The PDK used here is IHP SG13G2 with a modified .lib file: the timing, capacitance and power values were changed, while the .lef, .gds and wire RC files are unchanged. All results below are for the modified .lib, and differ from what the original PDK gives.

**config.mk**
```make
export PLATFORM = ihp-sg13g2
export DESIGN_NAME = multicycle_ctrl
export DESIGN_NICKNAME = d
export VERILOG_FILES = /design/src/rtl/multicycle_ctrl_pkg.sv /design/src/rtl/multicycle_ctrl_alu_decoder.sv /design/src/rtl/multicycle_ctrl.sv
export SDC_FILE = /design/constraint.sdc
export NUM_CORES = 1
export LEC_CHECK = 0
export ABC_AREA = 1
export BUFFER_PORTS_ARGS = -buffer_cell sg13g2_buf_2
export CAP_MARGIN = 5
export CORE_AREA = 22 22 85 88
export CTS_BUF_LIST = sg13g2_buf_2 sg13g2_buf_4 sg13g2_buf_8
export DETAILED_ROUTE_END_ITERATION = 10
export DIE_AREA = 0 0 107 110
export LIB_FILES = /design/modified/sg13g2_stdcell_typ_1p20V_25C.lib
export PLACE_DENSITY = 0.55
export SLEW_MARGIN = 20
export SYNTH_ARGS = -nofsm -noshare
export SYNTH_HDL_FRONTEND = slang
export SYNTH_SLANG_ARGS = --single-unit
```
**constraint.sdc**
```tcl
create_clock -name clk -period 1.9 [get_ports clk]
set_clock_uncertainty 0.05 [all_clocks]
set_input_delay 0.285 -clock clk [delete_from_list [all_inputs] [get_ports clk]]
set_output_delay 0.285 -clock clk [all_outputs]
set_load 0.01 [all_outputs]
```
**src/rtl/multicycle_ctrl_pkg.sv**
```systemverilog
// Shared types and select encodings for the multicycle CPU control path.
package multicycle_ctrl_pkg;

  // Decoded opcode classes delivered by the instruction decoder
  typedef enum logic [2:0] {
    OP_RTYPE   = 3'd0,
    OP_LW      = 3'd1,
    OP_SW      = 3'd2,
    OP_BEQ     = 3'd3,
    OP_ADDI    = 3'd4,
    OP_J       = 3'd5,
    OP_INVALID = 3'd6
  } OPECODE;

  // Decoded R-type function classes
  typedef enum logic [2:0] {
    FN_ADD     = 3'd0,
    FN_SUB     = 3'd1,
    FN_AND     = 3'd2,
    FN_OR      = 3'd3,
    FN_SLT     = 3'd4,
    FN_INVALID = 3'd5
  } FUNCT;

  // Control FSM states
  typedef enum logic [3:0] {
    FETCH, DECODE, MEMADR, MEMRD, MEMWB, MEMWR, EXECUTE,
    ALUWB, BRANCH, ADDIEX, ADDIWB, JUMP, ILLEGAL, HALT
  } CTRL_STATE;

  // ALU operation codes as seen by the datapath
  typedef enum logic [2:0] {
    ALU_AND = 3'b000,
    ALU_OR  = 3'b001,
    ALU_ADD = 3'b010,
    ALU_SUB = 3'b110,
    ALU_SLT = 3'b111
  } ALU_CTRL;

  // Coarse ALU request from the FSM; AOP_FUNCT defers to the function field
  typedef enum logic [1:0] {
    AOP_ADD   = 2'd0,
    AOP_SUB   = 2'd1,
    AOP_FUNCT = 2'd2
  } ALU_OP;

  localparam logic [1:0] SRCB_B       = 2'b00;
  localparam logic [1:0] SRCB_FOUR    = 2'b01;
  localparam logic [1:0] SRCB_IMM     = 2'b10;
  localparam logic [1:0] SRCB_IMM_SH2 = 2'b11;

  localparam logic [1:0] PCSRC_ALU    = 2'b00;
  localparam logic [1:0] PCSRC_ALUOUT = 2'b01;
  localparam logic [1:0] PCSRC_JUMP   = 2'b10;

  // True for function codes the ALU can actually execute
  function automatic logic funct_legal(input FUNCT f);
    return (f == FN_ADD) || (f == FN_SUB) || (f == FN_AND) ||
           (f == FN_OR)  || (f == FN_SLT);
  endfunction

endpackage

```
**src/rtl/multicycle_ctrl_alu_decoder.sv**
```systemverilog
// Maps the FSM's coarse ALU request and the R-type function to an ALU opcode.
module alu_decoder
  import multicycle_ctrl_pkg::*;
(
  input  ALU_OP   i_alu_op,
  input  FUNCT    i_funct,
  output ALU_CTRL o_alu_ctrl
);

  // Pure lookup; unknown function codes fall back to ADD so the ALU is never undefined
  always_comb begin
    o_alu_ctrl = ALU_ADD;
    case (i_alu_op)
      AOP_ADD: o_alu_ctrl = ALU_ADD;
      AOP_SUB: o_alu_ctrl = ALU_SUB;
      AOP_FUNCT: begin
        case (i_funct)
          FN_ADD:  o_alu_ctrl = ALU_ADD;
          FN_SUB:  o_alu_ctrl = ALU_SUB;
          FN_AND:  o_alu_ctrl = ALU_AND;
          FN_OR:   o_alu_ctrl = ALU_OR;
          FN_SLT:  o_alu_ctrl = ALU_SLT;
          default: o_alu_ctrl = ALU_ADD;
        endcase
      end
      default: o_alu_ctrl = ALU_ADD;
    endcase
  end

endmodule

```
**src/rtl/multicycle_ctrl.sv**
```systemverilog
// Main control FSM of the multicycle CPU: sequences the shared memory/ALU datapath.
module multicycle_ctrl
  import multicycle_ctrl_pkg::*;
#(
  parameter logic [1:0] FETCH_PC_INC = SRCB_FOUR,
  parameter bit         ENABLE_TRAP  = 1'b1
) (
  input  logic       clk,
  input  logic       reset,
  input  OPECODE     op,
  input  FUNCT       funct,
  input  logic       zero,
  input  logic       mem_ready,
  output logic       mem_req,
  output logic       mem_write,
  output logic       iord,
  output logic       ir_write,
  output logic       reg_dst,
  output logic       mem_to_reg,
  output logic       reg_write,
  output logic       alu_src_a,
  output logic [1:0] alu_src_b,
  output logic [2:0] alu_control,
  output logic [1:0] pc_src,
  output logic       pc_en,
  output logic       instr_done,
  output logic       halted
);

  CTRL_STATE r_state;
  ALU_OP     w_alu_op;
  ALU_CTRL   w_alu_ctrl;

  alu_decoder u_alu_decoder (
    .i_alu_op   (w_alu_op),
    .i_funct    (funct),
    .o_alu_ctrl (w_alu_ctrl)
  );

  // State sequencing; memory states stall on mem_ready, HALT is left only through reset
  always_ff @(posedge clk) begin
    if (reset) begin
      r_state <= FETCH;
    end else begin
      case (r_state)
        FETCH:   if (mem_ready) r_state <= DECODE;
        DECODE: begin
          case (op)
            OP_LW, OP_SW: r_state <= MEMADR;
            OP_RTYPE:     r_state <= funct_legal(funct) ? EXECUTE : ILLEGAL;
            OP_BEQ:       r_state <= BRANCH;
            OP_ADDI:      r_state <= ADDIEX;
            OP_J:         r_state <= JUMP;
            default:      r_state <= ILLEGAL;
          endcase
        end
        MEMADR:  r_state <= (op == OP_SW) ? MEMWR : MEMRD;
        MEMRD:   if (mem_ready) r_state <= MEMWB;
        MEMWB:   r_state <= FETCH;
        MEMWR:   if (mem_ready) r_state <= FETCH;
        EXECUTE: r_state <= ALUWB;
        ALUWB:   r_state <= FETCH;
        BRANCH:  r_state <= FETCH;
        ADDIEX:  r_state <= ADDIWB;
        ADDIWB:  r_state <= FETCH;
        JUMP:    r_state <= FETCH;
        ILLEGAL: r_state <= ENABLE_TRAP ? HALT : FETCH;
        HALT:    r_state <= HALT;
        default: r_state <= FETCH;
      endcase
    end
  end

  // Moore decode of the datapath controls; reset forces everything low so a
  // half-finished instruction cannot write anything while reset is held
  always_comb begin
    mem_req    = 1'b0;
    mem_write  = 1'b0;
    iord       = 1'b0;
    ir_write   = 1'b0;
    reg_dst    = 1'b0;
    mem_to_reg = 1'b0;
    reg_write  = 1'b0;
    alu_src_a  = 1'b0;
    alu_src_b  = SRCB_B;
    pc_src     = PCSRC_ALU;
    pc_en      = 1'b0;
    instr_done = 1'b0;
    halted     = 1'b0;
    w_alu_op   = AOP_ADD;
    if (!reset) begin
      case (r_state)
        FETCH: begin
          mem_req   = 1'b1;
          alu_src_b = FETCH_PC_INC;
          ir_write  = mem_ready;
          pc_en     = mem_ready;
        end
        DECODE:  alu_src_b = SRCB_IMM_SH2;
        MEMADR: begin
          alu_src_a = 1'b1;
          alu_src_b = SRCB_IMM;
        end
        MEMRD: begin
          mem_req = 1'b1;
          iord    = 1'b1;
        end
        MEMWB: begin
          reg_write  = 1'b1;
          mem_to_reg = 1'b1;
          instr_done = 1'b1;
        end
        MEMWR: begin
          mem_req    = 1'b1;
          mem_write  = 1'b1;
          iord       = 1'b1;
          instr_done = mem_ready;
        end
        EXECUTE: begin
          alu_src_a = 1'b1;
          w_alu_op  = AOP_FUNCT;
        end
        ALUWB: begin
          reg_write  = 1'b1;
          reg_dst    = 1'b1;
          instr_done = 1'b1;
        end
        BRANCH: begin
          alu_src_a  = 1'b1;
          w_alu_op   = AOP_SUB;
          pc_src     = PCSRC_ALUOUT;
          pc_en      = zero;
          instr_done = 1'b1;
        end
        ADDIEX: begin
          alu_src_a = 1'b1;
          alu_src_b = SRCB_IMM;
        end
        ADDIWB: begin
          reg_write  = 1'b1;
          instr_done = 1'b1;
        end
        JUMP: begin
          pc_src     = PCSRC_JUMP;
          pc_en      = 1'b1;
          instr_done = 1'b1;
        end
        ILLEGAL: instr_done = ~ENABLE_TRAP;
        HALT:    halted = 1'b1;
        default: ;
      endcase
    end
  end

  // ALU opcode is also blanked during reset so every output reads zero
  assign alu_control = reset ? 3'b000 : w_alu_ctrl;

endmodule

```
**ihp-sg13g2_excerpts/config.mk**
```make
# From ihp-sg13g2/config.mk (excerpt)
# A value set with ?= is a default, which the design's own settings replace.
export DONT_USE_CELLS += \
sg13g2_lgcp_1 \
sg13g2_sighold \
sg13g2_slgcp_1 \
sg13g2_dfrbp_2
export MIN_ROUTING_LAYER    ?= Metal2
export MAX_ROUTING_LAYER    ?= Metal5
```
**ihp-sg13g2_excerpts/tech.lef**
```lef
# From ihp-sg13g2/lef/sg13g2_tech.lef (excerpt)
LAYER Metal1
  TYPE ROUTING ;
  DIRECTION HORIZONTAL ;
  PITCH 0.42 ;
  WIDTH 0.16 ;
END Metal1
LAYER Metal2
  TYPE ROUTING ;
  DIRECTION VERTICAL ;
  PITCH 0.48 ;
  WIDTH 0.20 ;
END Metal2
LAYER Metal3
  TYPE ROUTING ;
  DIRECTION HORIZONTAL ;
  PITCH 0.42 ;
  WIDTH 0.20 ;
END Metal3
LAYER Metal4
  TYPE ROUTING ;
  DIRECTION VERTICAL ;
  PITCH 0.48 ;
  WIDTH 0.20 ;
END Metal4
LAYER Metal5
  TYPE ROUTING ;
  DIRECTION HORIZONTAL ;
  PITCH 0.42 ;
  WIDTH 0.20 ;
END Metal5
# From ihp-sg13g2/lef/sg13g2_stdcell.lef (excerpt)
SITE CoreSite
  CLASS CORE ;
  SIZE 0.48 BY 3.78 ;
END CoreSite
```
**ihp-sg13g2_excerpts/setRC.tcl**
```tcl
# From ihp-sg13g2/setRC.tcl (excerpt)
# Resistance in kohm and capacitance in pF, per um of wire. Final timing uses extracted values instead.
set_layer_rc -layer Metal2 -resistance 2.53519E-03 -capacitance 1.69121E-04
set_layer_rc -layer Metal3 -resistance 1.54329E-03 -capacitance 1.82832E-04
set_layer_rc -layer Metal4 -resistance 6.31424E-04 -capacitance 1.66454E-04
set_layer_rc -layer Metal5 -resistance 6.84051E-04 -capacitance 8.57431E-05
set_wire_rc -signal -resistance 2.07259E-03 -capacitance 1.73072E-04
set_wire_rc -clock -resistance 2.48603E-03 -capacitance 1.44812E-04
```
**ihp-sg13g2_excerpts/modified/cells.lib**
```liberty
/* modified .lib: these are not the original PDK's values */
/* Excerpt of the modified library that the flow read. Cells: for some kinds of gate, the type with
   the most total area after synthesis (run 1). It also covers part of the worst setup path after
   synthesis (run 1). Some of that path's arcs have their delay table, with only the index points
   near the path's slews and loads. Where several tables fit an arc's edges, the slowest sets its
   delay; tables that set no delay on this path are left out. The other tables are samples, cut to
   their first index points. Other cells, attributes and tables are omitted. */
/* /design/modified/sg13g2_stdcell_typ_1p20V_25C.lib (modified) */
library (sg13g2_stdcell_typ_1p20V_25C) {
  delay_model : table_lookup;
  capacitive_load_unit (1,pf);
  leakage_power_unit : "1pW";
  time_unit : "1ns";
  voltage_unit : "1V";
  input_threshold_pct_fall : 50;
  input_threshold_pct_rise : 50;
  nom_voltage : 1.2;
  output_threshold_pct_fall : 50;
  output_threshold_pct_rise : 50;
  slew_lower_threshold_pct_fall : 20;
  slew_lower_threshold_pct_rise : 20;
  slew_upper_threshold_pct_fall : 80;
  slew_upper_threshold_pct_rise : 80;
  power_lut_template (POWER_7x7ds1) {
    variable_1 : input_transition_time;
    variable_2 : total_output_net_capacitance;
  }
  lu_table_template (TIMING_DELAY_7x7ds1) {
    variable_1 : input_net_transition;
    variable_2 : total_output_net_capacitance;
  }
  power_lut_template (passive_POWER_7x1ds1) {
    variable_1 : input_transition_time;
  }
  cell (sg13g2_a21oi_1) {
    area : 9.072;
    cell_leakage_power : 98.4502;
    pin (Y) {
      direction : "output";
      function : "!((A1*A2)+B1)";
      timing () {
        related_pin : "A1";
        timing_sense : negative_unate;
        timing_type : combinational;
        cell_rise (TIMING_DELAY_7x7ds1) {
          index_1 ("0.0186, 0.0966, 0.174");
          index_2 ("0.001, 0.0234");
          values ( \
            "0.0614524, 0.234101", \
            "0.0951686, 0.276622", \
            "0.113625, 0.312372" \
          );
        }
      }
    }
    pin (A1) {
      direction : "input";
      capacitance : 0.00265225;
    }
    pin (A2) {
      direction : "input";
      capacitance : 0.00268355;
    }
    pin (B1) {
      direction : "input";
      capacitance : 0.0025329;
    }
  }
  cell (sg13g2_and2_1) {
    area : 9.072;
    cell_leakage_power : 90.8226;
    pin (X) {
      direction : "output";
      function : "(A*B)";
      timing () {
        related_pin : "A";
        timing_sense : positive_unate;
        timing_type : combinational;
        cell_rise (TIMING_DELAY_7x7ds1) {
          index_1 ("0.0186, 0.0966");
          index_2 ("0.001, 0.0234");
          values ( \
            "0.079557, 0.162098", \
            "0.118185, 0.201894" \
          );
        }
      }
    }
    pin (A) {
      direction : "input";
      capacitance : 0.00310192;
    }
    pin (B) {
      direction : "input";
      capacitance : 0.00309407;
    }
  }
  cell (sg13g2_buf_2) {
    area : 9.072;
    cell_leakage_power : 172.468;
    pin (X) {
      direction : "output";
      function : "A";
      timing () {
        related_pin : "A";
        timing_sense : positive_unate;
        timing_type : combinational;
        cell_rise (TIMING_DELAY_7x7ds1) {
          index_1 ("0.0186, 0.0966");
          index_2 ("0.001, 0.0468, 0.078");
          values ( \
            "0.0644785, 0.145132, 0.195462", \
            "0.107535, 0.189431, 0.239706" \
          );
        }
      }
    }
    pin (A) {
      direction : "input";
      capacitance : 0.00214779;
    }
  }
  cell (sg13g2_dfrbpq_1) {
    area : 48.9888;
    cell_leakage_power : 449.254;
    pin (Q) {
      direction : "output";
      function : "IQ";
      timing () {
        related_pin : "CLK";
        timing_sense : non_unate;
        timing_type : rising_edge;
        cell_rise (TIMING_DELAY_7x7ds1) {
          index_1 ("0.0186, 0.0966, 0.174");
          index_2 ("0.0234, 0.039");
          values ( \
            "0.283592, 0.339036", \
            "0.332419, 0.388012", \
            "0.36512, 0.420699" \
          );
        }
      }
    }
    pin (CLK) {
      direction : "input";
      capacitance : 0.00282507;
      internal_power () {
        rise_power (passive_POWER_7x1ds1) {
          index_1 ("0.0186, 0.0966");
          values ( \
            "0.00961072, 0.00927463" \
          );
        }
      }
    }
    pin (D) {
      direction : "input";
      capacitance : 0.00144801;
    }
    pin (RESET_B) {
      direction : "input";
      capacitance : 0.00518839;
    }
    ff (IQ,IQN) {
      clear : "RESET_B'";
      clocked_on : "CLK";
      next_state : "D";
    }
  }
  cell (sg13g2_inv_1) {
    area : 5.4432;
    cell_leakage_power : 49.7725;
    pin (Y) {
      direction : "output";
      function : "!(A)";
      timing () {
        related_pin : "A";
        timing_sense : negative_unate;
        timing_type : combinational;
        cell_fall (TIMING_DELAY_7x7ds1) {
          index_1 ("0.0186, 0.0966, 0.174, 0.3294");
          index_2 ("0.001, 0.0234");
          values ( \
            "0.0286327, 0.103893", \
            "0.0571452, 0.169704", \
            "0.0725858, 0.218729", \
            "0.0921141, 0.29209" \
          );
        }
      }
      internal_power () {
        related_pin : "A";
        rise_power (POWER_7x7ds1) {
          index_1 ("0.0186, 0.0966, 0.174");
          index_2 ("0.001, 0.0234");
          values ( \
            "0.00230792, 0.00296785", \
            "0.00230724, 0.00260049", \
            "0.00258613, 0.00251583" \
          );
        }
      }
    }
    pin (A) {
      direction : "input";
      capacitance : 0.0026954;
    }
  }
  cell (sg13g2_inv_4) {
    area : 10.8864;
    pin (Y) {
      direction : "output";
      function : "!(A)";
      timing () {
        related_pin : "A";
        timing_sense : negative_unate;
        timing_type : combinational;
        cell_fall (TIMING_DELAY_7x7ds1) {
          index_1 ("0.0966, 0.174");
          index_2 ("0.001, 0.0936, 0.156");
          values ( \
            "0.0460516, 0.169455, 0.224015", \
            "0.0575048, 0.218343, 0.282768" \
          );
        }
      }
    }
    pin (A) {
      direction : "input";
      capacitance : 0.0105478;
    }
  }
  cell (sg13g2_nand2_1) {
    area : 7.2576;
    cell_leakage_power : 43.8726;
    pin (Y) {
      direction : "output";
      function : "!(A*B)";
      timing () {
        related_pin : "A";
        timing_sense : negative_unate;
        timing_type : combinational;
        cell_fall (TIMING_DELAY_7x7ds1) {
          index_1 ("0.0966, 0.174");
          index_2 ("0.001, 0.0234");
          values ( \
            "0.0513433, 0.160631", \
            "0.0637995, 0.195162" \
          );
        }
      }
      internal_power () {
        related_pin : "B";
        rise_power (POWER_7x7ds1) {
          index_1 ("0.0186, 0.0966, 0.174");
          index_2 ("0.001, 0.0234, 0.039");
          values ( \
            "0.00182224, 0.00196007, 0.00193701", \
            "0.00167973, 0.0018329, 0.00183776", \
            "0.00178841, 0.00177529, 0.00180996" \
          );
        }
      }
    }
    pin (A) {
      direction : "input";
      capacitance : 0.00354969;
    }
    pin (B) {
      direction : "input";
      capacitance : 0.00366309;
    }
  }
  cell (sg13g2_nor2_1) {
    area : 7.2576;
    cell_leakage_power : 50.5833;
    pin (Y) {
      direction : "output";
      function : "!(A+B)";
      timing () {
        related_pin : "B";
        timing_sense : negative_unate;
        timing_type : combinational;
        cell_rise (TIMING_DELAY_7x7ds1) {
          index_1 ("0.0186, 0.0966");
          index_2 ("0.001, 0.0234, 0.039");
          values ( \
            "0.0474946, 0.224965, 0.345689", \
            "0.0781465, 0.272272, 0.393131" \
          );
        }
      }
    }
    pin (A) {
      direction : "input";
      capacitance : 0.00285824;
    }
    pin (B) {
      direction : "input";
      capacitance : 0.00274392;
    }
  }
  cell (sg13g2_nor2_2) {
    area : 10.8864;
    pin (Y) {
      direction : "output";
      function : "!(A+B)";
      timing () {
        related_pin : "B";
        timing_sense : negative_unate;
        timing_type : combinational;
        cell_rise (TIMING_DELAY_7x7ds1) {
          index_1 ("0.0186, 0.0966");
          index_2 ("0.001, 0.0234");
          values ( \
            "0.0416216, 0.133085", \
            "0.0691238, 0.178544" \
          );
        }
      }
    }
    pin (A) {
      direction : "input";
      capacitance : 0.00545512;
    }
    pin (B) {
      direction : "input";
      capacitance : 0.00526806;
    }
  }
  cell (sg13g2_o21ai_1) {
    area : 9.072;
    cell_leakage_power : 93.7136;
    pin (Y) {
      direction : "output";
      function : "!((A1+A2)*B1)";
      timing () {
        related_pin : "B1";
        timing_sense : negative_unate;
        timing_type : combinational;
        when : "(!A1 * A2)";
        cell_rise (TIMING_DELAY_7x7ds1) {
          index_1 ("0.0186, 0.0966, 0.174");
          index_2 ("0.001, 0.0234");
          values ( \
            "0.0264734, 0.104902", \
            "0.0504919, 0.148729", \
            "0.0631374, 0.185284" \
          );
        }
      }
    }
    pin (A1) {
      direction : "input";
      capacitance : 0.00411329;
    }
    pin (A2) {
      direction : "input";
      capacitance : 0.00407553;
    }
    pin (B1) {
      direction : "input";
      capacitance : 0.00391575;
    }
  }
  cell (sg13g2_tiehi) {
    area : 7.2576;
    cell_leakage_power : 47.0335;
    pin (L_HI) {
      direction : "output";
      function : "1";
    }
  }
}
```
# results with the modified .lib
-- After elaboration in Yosys (flattened, before gate mapping)
Index checks and enable logic that the tools add are counted.
- input port bits: 10
- bits in registers: 4
- output and inout bits: 18
- word-level logic and storage cells: 82
- equal/unequal tests: 27
- reductions and logical operators: 16
- muxes and demuxes: 38
- operator list (kind ; number):
    $pmux W4 S8 ; 1
    $eq A4 B4 Y1 const B ; 6
    $mux W1 ; 20
    $pmux W4 S5 ; 1
    $eq A4 B3 Y1 const B ; 4
    $mux W4 ; 4
    $eq A3 B2 Y1 const B ; 4
    $pmux W3 S4 ; 1
    $eq A3 B3 Y1 const B ; 3
    $eq A4 B2 Y1 const B ; 2
    $pmux W2 S2 ; 2
    $reduce_or A2 Y1 ; 4
    $eq A3 B1 Y1 const B ; 2
    $logic_not A3 Y1 ; 2
    $mux W2 ; 3
    $mux W3 ; 2
    $ne A2 B2 Y1 const B ; 3
    $pmux W2 S3 ; 1
    $pmux W3 S2 ; 1
    $reduce_or A3 Y1 ; 2
    $reduce_or A5 Y1 ; 1
    $eq A4 B1 Y1 const B ; 1
    $logic_not A4 Y1 ; 1
    $logic_or A1 B1 Y1 ; 4
    6 further kinds ; 6

-- Longest topological paths before layout
Gate-level depths: netlist (run 1).
- depth in word-level cells: 8
- depth in mapped cells: 9
- mapped depth without buffers: 9

-- By module
Synthesis (run 1) repeated with hierarchy kept, for this count alone.
- cell total of the unflattened synthesis: 123
- area total of the unflattened synthesis: 1222.9 um^2
- by module, submodules not included (module ; area each (um^2) ; times used ; sequential area each (um^2) ; cells each):
    multicycle_ctrl ; 1048.7 ; 1 ; 196.0 ; 105
    alu_decoder ; 174.2 ; 1 ; 0.0 ; 18

-- Least setup slack after synthesis (run 1)
No wires, ideal clock.
- path type: register -> output
- from: register r_state[3]
- to: output alu_control[2]
- data required time: 1565 ps
- path slack: 639 ps
- path buffers: 0
- cell stages (with the launch flop): 7
- arrival time: 926 ps
- cells stage by stage: dfrbpq_1 -> inv_4 -> nor2_1 -> nand2_1 -> nor2_2 -> inv_1 -> o21ai_1
- word-level cells in the longest chain between the ends: 6
- ends and longest elaborated chain (item ; RTL line ; RTL):
    from (decl) ; multicycle_ctrl.sv:30 ; CTRL_STATE r_state;
    from (signal assigned) ; multicycle_ctrl.sv:50 ; OP_RTYPE: r_state <= funct_legal(funct) ? EXECUTE : ILLEGAL;
    from (signal assigned) ; multicycle_ctrl.sv:57 ; MEMADR: r_state <= (op == OP_SW) ? MEMWR : MEMRD;
    from (signal assigned) ; multicycle_ctrl.sv:67 ; ILLEGAL: r_state <= ENABLE_TRAP ? HALT : FETCH;
    $eq A4 B4 Y1 or $eq A4 B3 Y1 (tied branches) ; multicycle_ctrl.sv:92 ; case (r_state)
    $pmux W2 S2 * ; multicycle_ctrl.sv:92 ;
    $mux W2 * ; multicycle_ctrl.sv:91 ; if (!reset) begin
    $eq A2 B2 Y1 or $eq A2 B1 Y1 (tied branches) ; multicycle_ctrl_alu_decoder.sv:13 ; case (i_alu_op)
    $pmux W3 S2 * ; multicycle_ctrl_alu_decoder.sv:13 ;
    $mux W3 * ; multicycle_ctrl.sv:156 ; assign alu_control = reset ? 3'b000 : w_alu_ctrl;
    to (decl) ; multicycle_ctrl.sv:23 ; output logic [2:0] alu_control,
Mark *: on every way between the ends. The rest lies on a longest branch, timed or not.

-- Worst setup path after layout (run 1)
Ends and elaborated chain as after synthesis.

-- Use of the excerpt's cells after synthesis (run 1)
- instances and area (library cell ; number ; area (um^2)):
    nand2_1 ; 28 ; 203.2
    dfrbpq_1 ; 4 ; 196.0
    inv_1 ; 18 ; 98.0
    nor2_1 ; 11 ; 79.8
    nor2_2 ; 6 ; 65.3
    a21oi_1 ; 5 ; 45.4
    o21ai_1 ; 5 ; 45.4
    inv_4 ; 3 ; 32.7
    and2_1 ; 1 ; 9.1
    buf_2 ; 1 ; 9.1
    tiehi ; 1 ; 7.3
    other types (10) ; 34 ; 328.4
    all cells ; 117 ; 1119.5

-- Cell delays on the worst setup path before layout (run 1)
No wires, ideal clock.
- path type: register -> output
- launch clock arrival: 0.0000 ns
- arcs (library cell ; arc ; edges ; slew at the input (ns) ; load capacitance (pF) ; arc delay (ns) ; arrival at the output (ns)):
    dfrbpq_1 ; CLK to Q ; rise to rise ; 0.0000 ; 0.0254 ; 0.2790 ; 0.2790
    inv_4 ; A to Y ; rise to fall ; 0.1422 ; 0.0090 ; 0.0654 ; 0.3444
    nor2_1 ; B to Y ; fall to rise ; 0.0464 ; 0.0110 ; 0.1402 ; 0.4846
    nand2_1 ; A to Y ; rise to fall ; 0.1515 ; 0.0118 ; 0.1204 ; 0.6051
    nor2_2 ; B to Y ; fall to rise ; 0.0957 ; 0.0164 ; 0.1436 ; 0.7487
    inv_1 ; A to Y ; rise to fall ; 0.1264 ; 0.0074 ; 0.0988 ; 0.8475
    o21ai_1 ; B1 to Y ; fall to rise ; 0.0698 ; 0.0100 ; 0.0790 ; 0.9265
- arrival time: 0.9265 ns
- data required time: 1.5650 ns
- path slack: 0.6385 ns

# results with the modified .lib
==> results.md, run 1 <==
- Fraction of final layout cells sized beyond drive strength 1: 30.00%
- # Max-Cap Violations: 0
- Number of buffers inserted for hold repair after clock tree synthesis: 0
- Total number of yosys warnings: 1
- Setup Total Neg Slack: 0 ps
- Number of vias per cell after detailed routing: 5.133
- Initial antenna violation count: 0
- Number of buffers added for setup after CTS: 0
- Total congestion overflow: 0
- Post-place instance area: 1384 µm²
- TritonCTS clock tree: done
- Combined area of the multi-input logic cells: 762.0 µm²
- Post-layout min period: 1620 ps
- Pin count of the biggest net entering global routing: 9
- Number of core rows: 17
- Number of antenna-violating nets in the routed design: 0
- Clock insertion delay at the later pin of the skew report: 150 ps
- Maximum number of buffers from clock root to sink: 2
- Post-detailed-routing wire length: 2818 µm
- Fmax: 0.6172 GHz
- Number of H-tree levels: 1
- Cell at the root of the clock tree: buf_2
- Period Utilization, post-route: 85.27%
- Diodes inserted: 0
- Total iterations of the first detailed-routing run: 4
- Filler-free cell count of the finished design: 150
- Post-Place Worst Slack: 450.2 ps
- Total I/O pin count: 28
- Total power divided by cell area: 422.0 nW/µm²
- Register containing the most flip-flops in the final layout: r_state
- Path class of the lowest-slack min-delay path: input port to register
- Status: complete, no violations
- Flops & latches, synth: 4
- Path type of the worst setup path: register to output port
- DR WL/cell: 18.79 µm
- Final #Nets: 162
- Commonest non-fill, non-tap cell in the layout: buf_2
- Element type at the critical path start: register
- Die W: 107 µm
- Clock transition time at the flip-flop clock pins of the worst setup and hold paths: 30 ps
- Number of cells on the worst reg-to-reg path: 8
- Count of mapped cells out of synthesis: 117
- Total area of sequential cells: 196.0 µm²
- Kind of end point of the critical path: output port
- Number of cells on the worst hold path: 5
- Fillers: 310
- Commonest cells after routing, fill and taps aside: buf_2, nand2_1, inv_1
- Die Footprint: 11770 µm²
- Well tap count: 0
- Vertical die dimension: 110 µm
- Wire length of the first global-routing pass: 4802 µm
- Overall Global Routing Usage: 3.567%
- Worst EP arrival: 1290 ps
- Final max-slew violation count: 0
- Gates resized, CTS repair: 0
- Hold Vio Cnt, Final: 0
- Fin worst setup slack: 279.8 ps
- Clock sink count: 4
- Max reg flops: 4
- Inserted Clock Buffers: 3
- Required time of the critical path: 1560 ps
- Final weighted congestion of routability-driven global placement: 0.4753
- 1st-iter DRT viols: 29
- Slew at the pin with the worst max-slew slack: 229.1 ps
- Final Cell Area: 1412 µm²
- Mean cell area of the mapped netlist: 9.568 µm²
- Setup violation total in the final timing report: 0
- Total instance count after detailed placement: 147
- Via count of the first global-routing pass: 838
- Max transition margin: 90.86%
- Leakage power summed over all cells: 131.4 nW
- Netlist Area Pre-Place: 1119 µm²
- Pins over their fanout limit: 0
- Total of buffers placed on input and output ports: 27
- IR drop worst, VDD: 1.283 mV
- Vias after detailed routing: 770
- Area Overhead vs Synth: 26.09%
- Maximum fanout along the worst path: 4
- Post-detailed-route DRC marker count: 0
- Unrepaired setup endpoints after global routing: no
- Initial core utilization: 27.71%
- Largest registers in the final layout: r_state: 4 flops
- Core Box Area: 4041 µm²
- Post-synth cell types: 21
- Half-perimeter wire length after placement: 2511 µm
- Register area share after synthesis: 17.50%
## worst paths after layout
| check | endpoint | slack, ps | from |
|---|---|---|---|
| max | alu_control[2] | 280 | r_state[3]$_SDFFE_PP0P_ |
| min reg2reg | r_state[2]$_SDFFE_PP0P_ | 530 | r_state[2]$_SDFFE_PP0P_ |
| max reg2reg | r_state[2]$_SDFFE_PP0P_ | 660 | r_state[1]$_SDFFE_PP0P_ |
| min | r_state[0]$_SDFFE_PP0P_ | 420 | op[2] |
## synthesized netlist by cell type
master,count,area share (%)
inv_2,2,1.3
inv_1,18,8.8
dfrbpq_1,4,18
a21oi_1,5,4.1
inv_4,3,2.9
nor2_2,6,5.8
buf_2,1,0.81
nor2_1,11,7.1
nand2_2,4,3.9
nand4_1,2,1.9
nor2b_1,3,2.4
nor4_1,1,0.97
tiehi,1,0.65
nand2b_1,4,3.2
o21ai_1,5,4.1
nand3b_1,2,2.3
and2_1,1,0.81
a21o_1,1,1.1
nor3_1,1,0.81
nand2_1,28,18
nand3_1,14,11
## stage by stage
stage	hold WS, ps	power [mW]	utilization [%]
6_report	423.3	0.5957	34.93
5_1_grt	482.5	0.6542	34.93
4_1_cts	425.9	0.6023	34.93
3_5_place_dp	524.3	0.5508	34.26
3_3_place_gp	505.1	0.5503	34.26
2_1_floorplan	423.9	0.4363	-
## critical path, cell delays in order, from the launching register on
cell and delay (ps):
dfrbpq_1 310, inv_4 70, nor2_1 190, nand2_1 150, nor2_2 140, inv_1 100, o21ai_1 50, buf_2 120
## logic make-up after synthesis
kind of cell           share of synthesized area, %
buffers and inverters                         13.78
AND/OR/NAND/NOR                               58.83
flip-flops                                    17.50
other                                        0.6483
AO/OA/AOI/OAI                                 9.238
## per-layer routing
metal | wire [µm] | global-route usage [%]
Metal2 | 1595 | 9.518
Metal3 | 1215 | 5.223
Metal4 | 8 | 0
Metal5 | 0 | 0
## layout make-up
type	count	area share [%]
Multi-Input combinational cell	88	53.98
Timing Repair Buffer	28	17.87
Sequential cell	4	13.88
Inverter	23	10.28
Tie cell	4	2.057
Clock buffer	3	1.928
## where the power goes
part	total, mW	switching [mW]	internal (mW)
Combinational	0.383	0.228	0.155
Sequential	0.164	0.0287	0.135
Clock	0.0488	0.0192	0.0295
Power figures use the tool's default switching activity.
==> run 2: changes to the inputs <==
- clock period: 1.9 -> 1.8 ns (I/O delays scaled with it)
# results with the modified .lib
==> run 2 against run 1 <==
Clock power up 6.6%. Die area unchanged. Highest routed layer unchanged. Utilization unchanged. Global-route usage hardly changed. Sequential cell count is the same. Worst setup slack got worse by 85 ps.
==> results.md, run 2 (synthesis gave the netlist of run 1 again) <==
- Path class of the lowest-slack min-delay path: input port to register (unchanged)
- Detailed-routed wire length on Metal3: 1227 µm (was 1215 µm)
- Final weighted congestion of routability-driven global placement: 0.4847 (was 0.4753)
- Relative contribution of combinational cells to total power: 64.4% (was 64.3%)
- Post-place instance area: 1384 µm² (unchanged)
- Worst r2r dst: r_state[2]$_SDFFE_PP0P_ (unchanged)
- Via count of the first global-routing pass: 854 (was 838)
- Wire length of the first global-routing pass: 4788 µm (was 4802 µm)
- Commonest non-fill, non-tap cell in the layout: buf_2 (unchanged)
- Inserted Clock Buffers: 3 (unchanged)
- Final #Nets: 162 (unchanged)
- Die Footprint: 11770 µm² (unchanged)
- Area Overhead vs Synth: 26.09% (unchanged)
- 1st-iter DRT viols: 30 (was 29)
- Startpoint of the worst-slack reg-to-reg timing path: r_state[1]$_SDFFE_PP0P_ (unchanged)
- Overall Global Routing Usage: 3.549% (was 3.567%)
- Switching share of power: 46.46% (was 46.35%)
- Total power divided by cell area: 446.4 nW/µm² (was 422.0 nW/µm²)
- Post-detailed-routing wire length: 2804 µm (was 2818 µm)
- Die W: 107 µm (unchanged)
- Worst Hold Margin: 415.3 ps (was 423.3 ps)
- Total iterations of the first detailed-routing run: 4 (unchanged)
- Required time of the critical path: 1480 ps (was 1560 ps)
- Clock insertion delay at the later pin of the skew report: 150 ps (about the same)
- Hold Vio Cnt, Final: 0 (unchanged)
- Total of buffers placed on input and output ports: 27 (unchanged)
- Number of vias per cell after detailed routing: 5.227 (was 5.133)
- Clock sink count: 4 (unchanged)
- IR drop worst, VDD: 5.105 mV (was 1.283 mV)
- Number of buffers inserted for hold repair after clock tree synthesis: 0 (unchanged)
- Pin count of the biggest net entering global routing: 9 (unchanged)
- Setup violation total in the final timing report: 0 (unchanged)
- Period Utilization, post-route: 89.20%
- Initial antenna violation count: 0 (unchanged)
- DR WL/cell: 18.69 µm (was 18.79 µm)
- Number of antenna-violating nets in the routed design: 0 (unchanged)
- Number of core rows: 17 (unchanged)
- Post-layout min period: 1606 ps
- Metal4 Wirelength: 33 µm (was 8 µm)
- Leakage power summed over all cells: 133.9 nW (was 131.4 nW)
- Largest registers in the final layout: r_state: 4 flops (unchanged)
- Register containing the most flip-flops in the final layout: r_state (unchanged)
- Total I/O pin count: 28 (unchanged)
- Element type at the critical path start: register (unchanged)
- Final Cell Area: 1412 µm² (unchanged)
- First element of the critical path: r_state[3]$_SDFFE_PP0P_ (unchanged)
- Max reg flops: 4 (unchanged)
- Number of H-tree levels: 1 (unchanged)
- Filler-free cell count of the finished design: 150 (unchanged)
- Commonest cells after routing, fill and taps aside: buf_2, nand2_1, inv_1 (unchanged)
- Slew at the pin with the worst max-slew slack: 235.1 ps (was 229.1 ps)
- Diodes inserted: 0 (unchanged)
- Core Box Area: 4041 µm² (unchanged)
- Status: complete, no violations (unchanged)
- Worst EP arrival: 1290 ps (about the same)
- Final core utilization: 34.93% (unchanged)
- Total instance count after detailed placement: 147 (unchanged)
- Worst-case register-to-register setup slack: 580 ps (was 660 ps)
- Net Switching: 292.8 µW (was 276.1 µW)
- Vias after detailed routing: 784 (was 770)
- TritonCTS clock tree: done (unchanged)
- # Max-Cap Violations: 0 (unchanged)
- End point of the most critical hold path: r_state[0]$_SDFFE_PP0P_ (unchanged)
- Maximum number of buffers from clock root to sink: 2 (unchanged)
- Internal power component: 337.3 µW (was 319.5 µW)
- Half-perimeter wire length after placement: 2479 µm (was 2511 µm)
- Kind of end point of the critical path: output port (unchanged)
- Critical hold path startpoint: op[2] (unchanged)
- Initial core utilization: 27.71% (unchanged)
- Max transition margin: 90.62% (was 90.86%)
- Path type of the worst setup path: register to output port (unchanged)
- Number of cells on the worst hold path: 5 (unchanged)
- Setup Total Neg Slack: 0 ps (unchanged)
- Fmax: 0.6228 GHz
- Number of buffers added for setup after CTS: 0 (unchanged)
- Maximum fanout along the worst path: 4 (unchanged)
- Flop pwr share: 27.3% (was 27.5%)
- Number of cells on the worst reg-to-reg path: 8 (unchanged)
- Gates resized, CTS repair: 0 (unchanged)
- Post-detailed-route DRC marker count: 0 (unchanged)
- Well tap count: 0 (unchanged)
- Cell at the root of the clock tree: buf_2 (unchanged)
- Vertical die dimension: 110 µm (unchanged)
- Clock share of power: 8.3% (was 8.2%)
- Fraction of final layout cells sized beyond drive strength 1: 30.00% (unchanged)
- Detailed-routing wirelength on Metal2: 1543 µm (was 1595 µm)
- Final max-slew violation count: 0 (unchanged)
- Total congestion overflow: 0 (unchanged)
- Clock transition time at the flip-flop clock pins of the worst setup and hold paths: 40 ps (was 30 ps)
- Unrepaired setup endpoints after global routing: no (unchanged)
- Pins over their fanout limit: 0 (unchanged)
[run 2: cell type report]
class                           instances  area (µm²)
Clock buffer                            3       27.22
Fill cell                             297        2629
Timing Repair Buffer                   28       252.2
Multi-Input combinational cell         88       762.0
Inverter                               23       145.2
Sequential cell                         4       196.0
Tie cell                                4       29.03
[run 2: power groups by stage]
| stage | Clock [mW] | Combinational, mW | Sequential (mW) |
|---|---|---|---|
| 2_1_floorplan | 0 | 0.292 | 0.169 |
| 3_3_place_gp | 0 | 0.410 | 0.172 |
| 3_5_place_dp | 0 | 0.409 | 0.173 |
| 4_1_cts | 0.0541 | 0.411 | 0.171 |
| 5_1_grt | 0.0581 | 0.459 | 0.175 |
| 6_report | 0.0520 | 0.406 | 0.172 |
[run 2: layer usage]
layer	vias up	share of wire (%)	track usage, %
Metal5	-	0	0
Metal1	427	-	-
Metal3	8	44	5.159
Metal2	349	55	9.518
Metal4	0	1.2	0
[run 2: worst max-delay path by stage]
stage / end / depth (start not counted)
floorplan: alu_control[2] / 6
global placement: alu_control[2] / 7
detailed placement: alu_control[2] / 7
CTS: alu_control[2] / 7
global route: alu_control[2] / 7
finish: alu_control[2] / 7
[run 2: worst max-delay path: stages, from the launching register on]
cell and delay, ps:
dfrbpq_1 310, inv_4 70, nor2_1 190, nand2_1 150
nor2_2 140, inv_1 110, o21ai_1 50, buf_2 120
[run 2: metrics by stage]
step	setup WS [ps]	power (mW)
floorplan	553.5	0.4606
global placement	357.8	0.5824
detailed placement	364.0	0.5816
CTS	179.8	0.6365
global route	39.39	0.6916
finish	194.4	0.6302
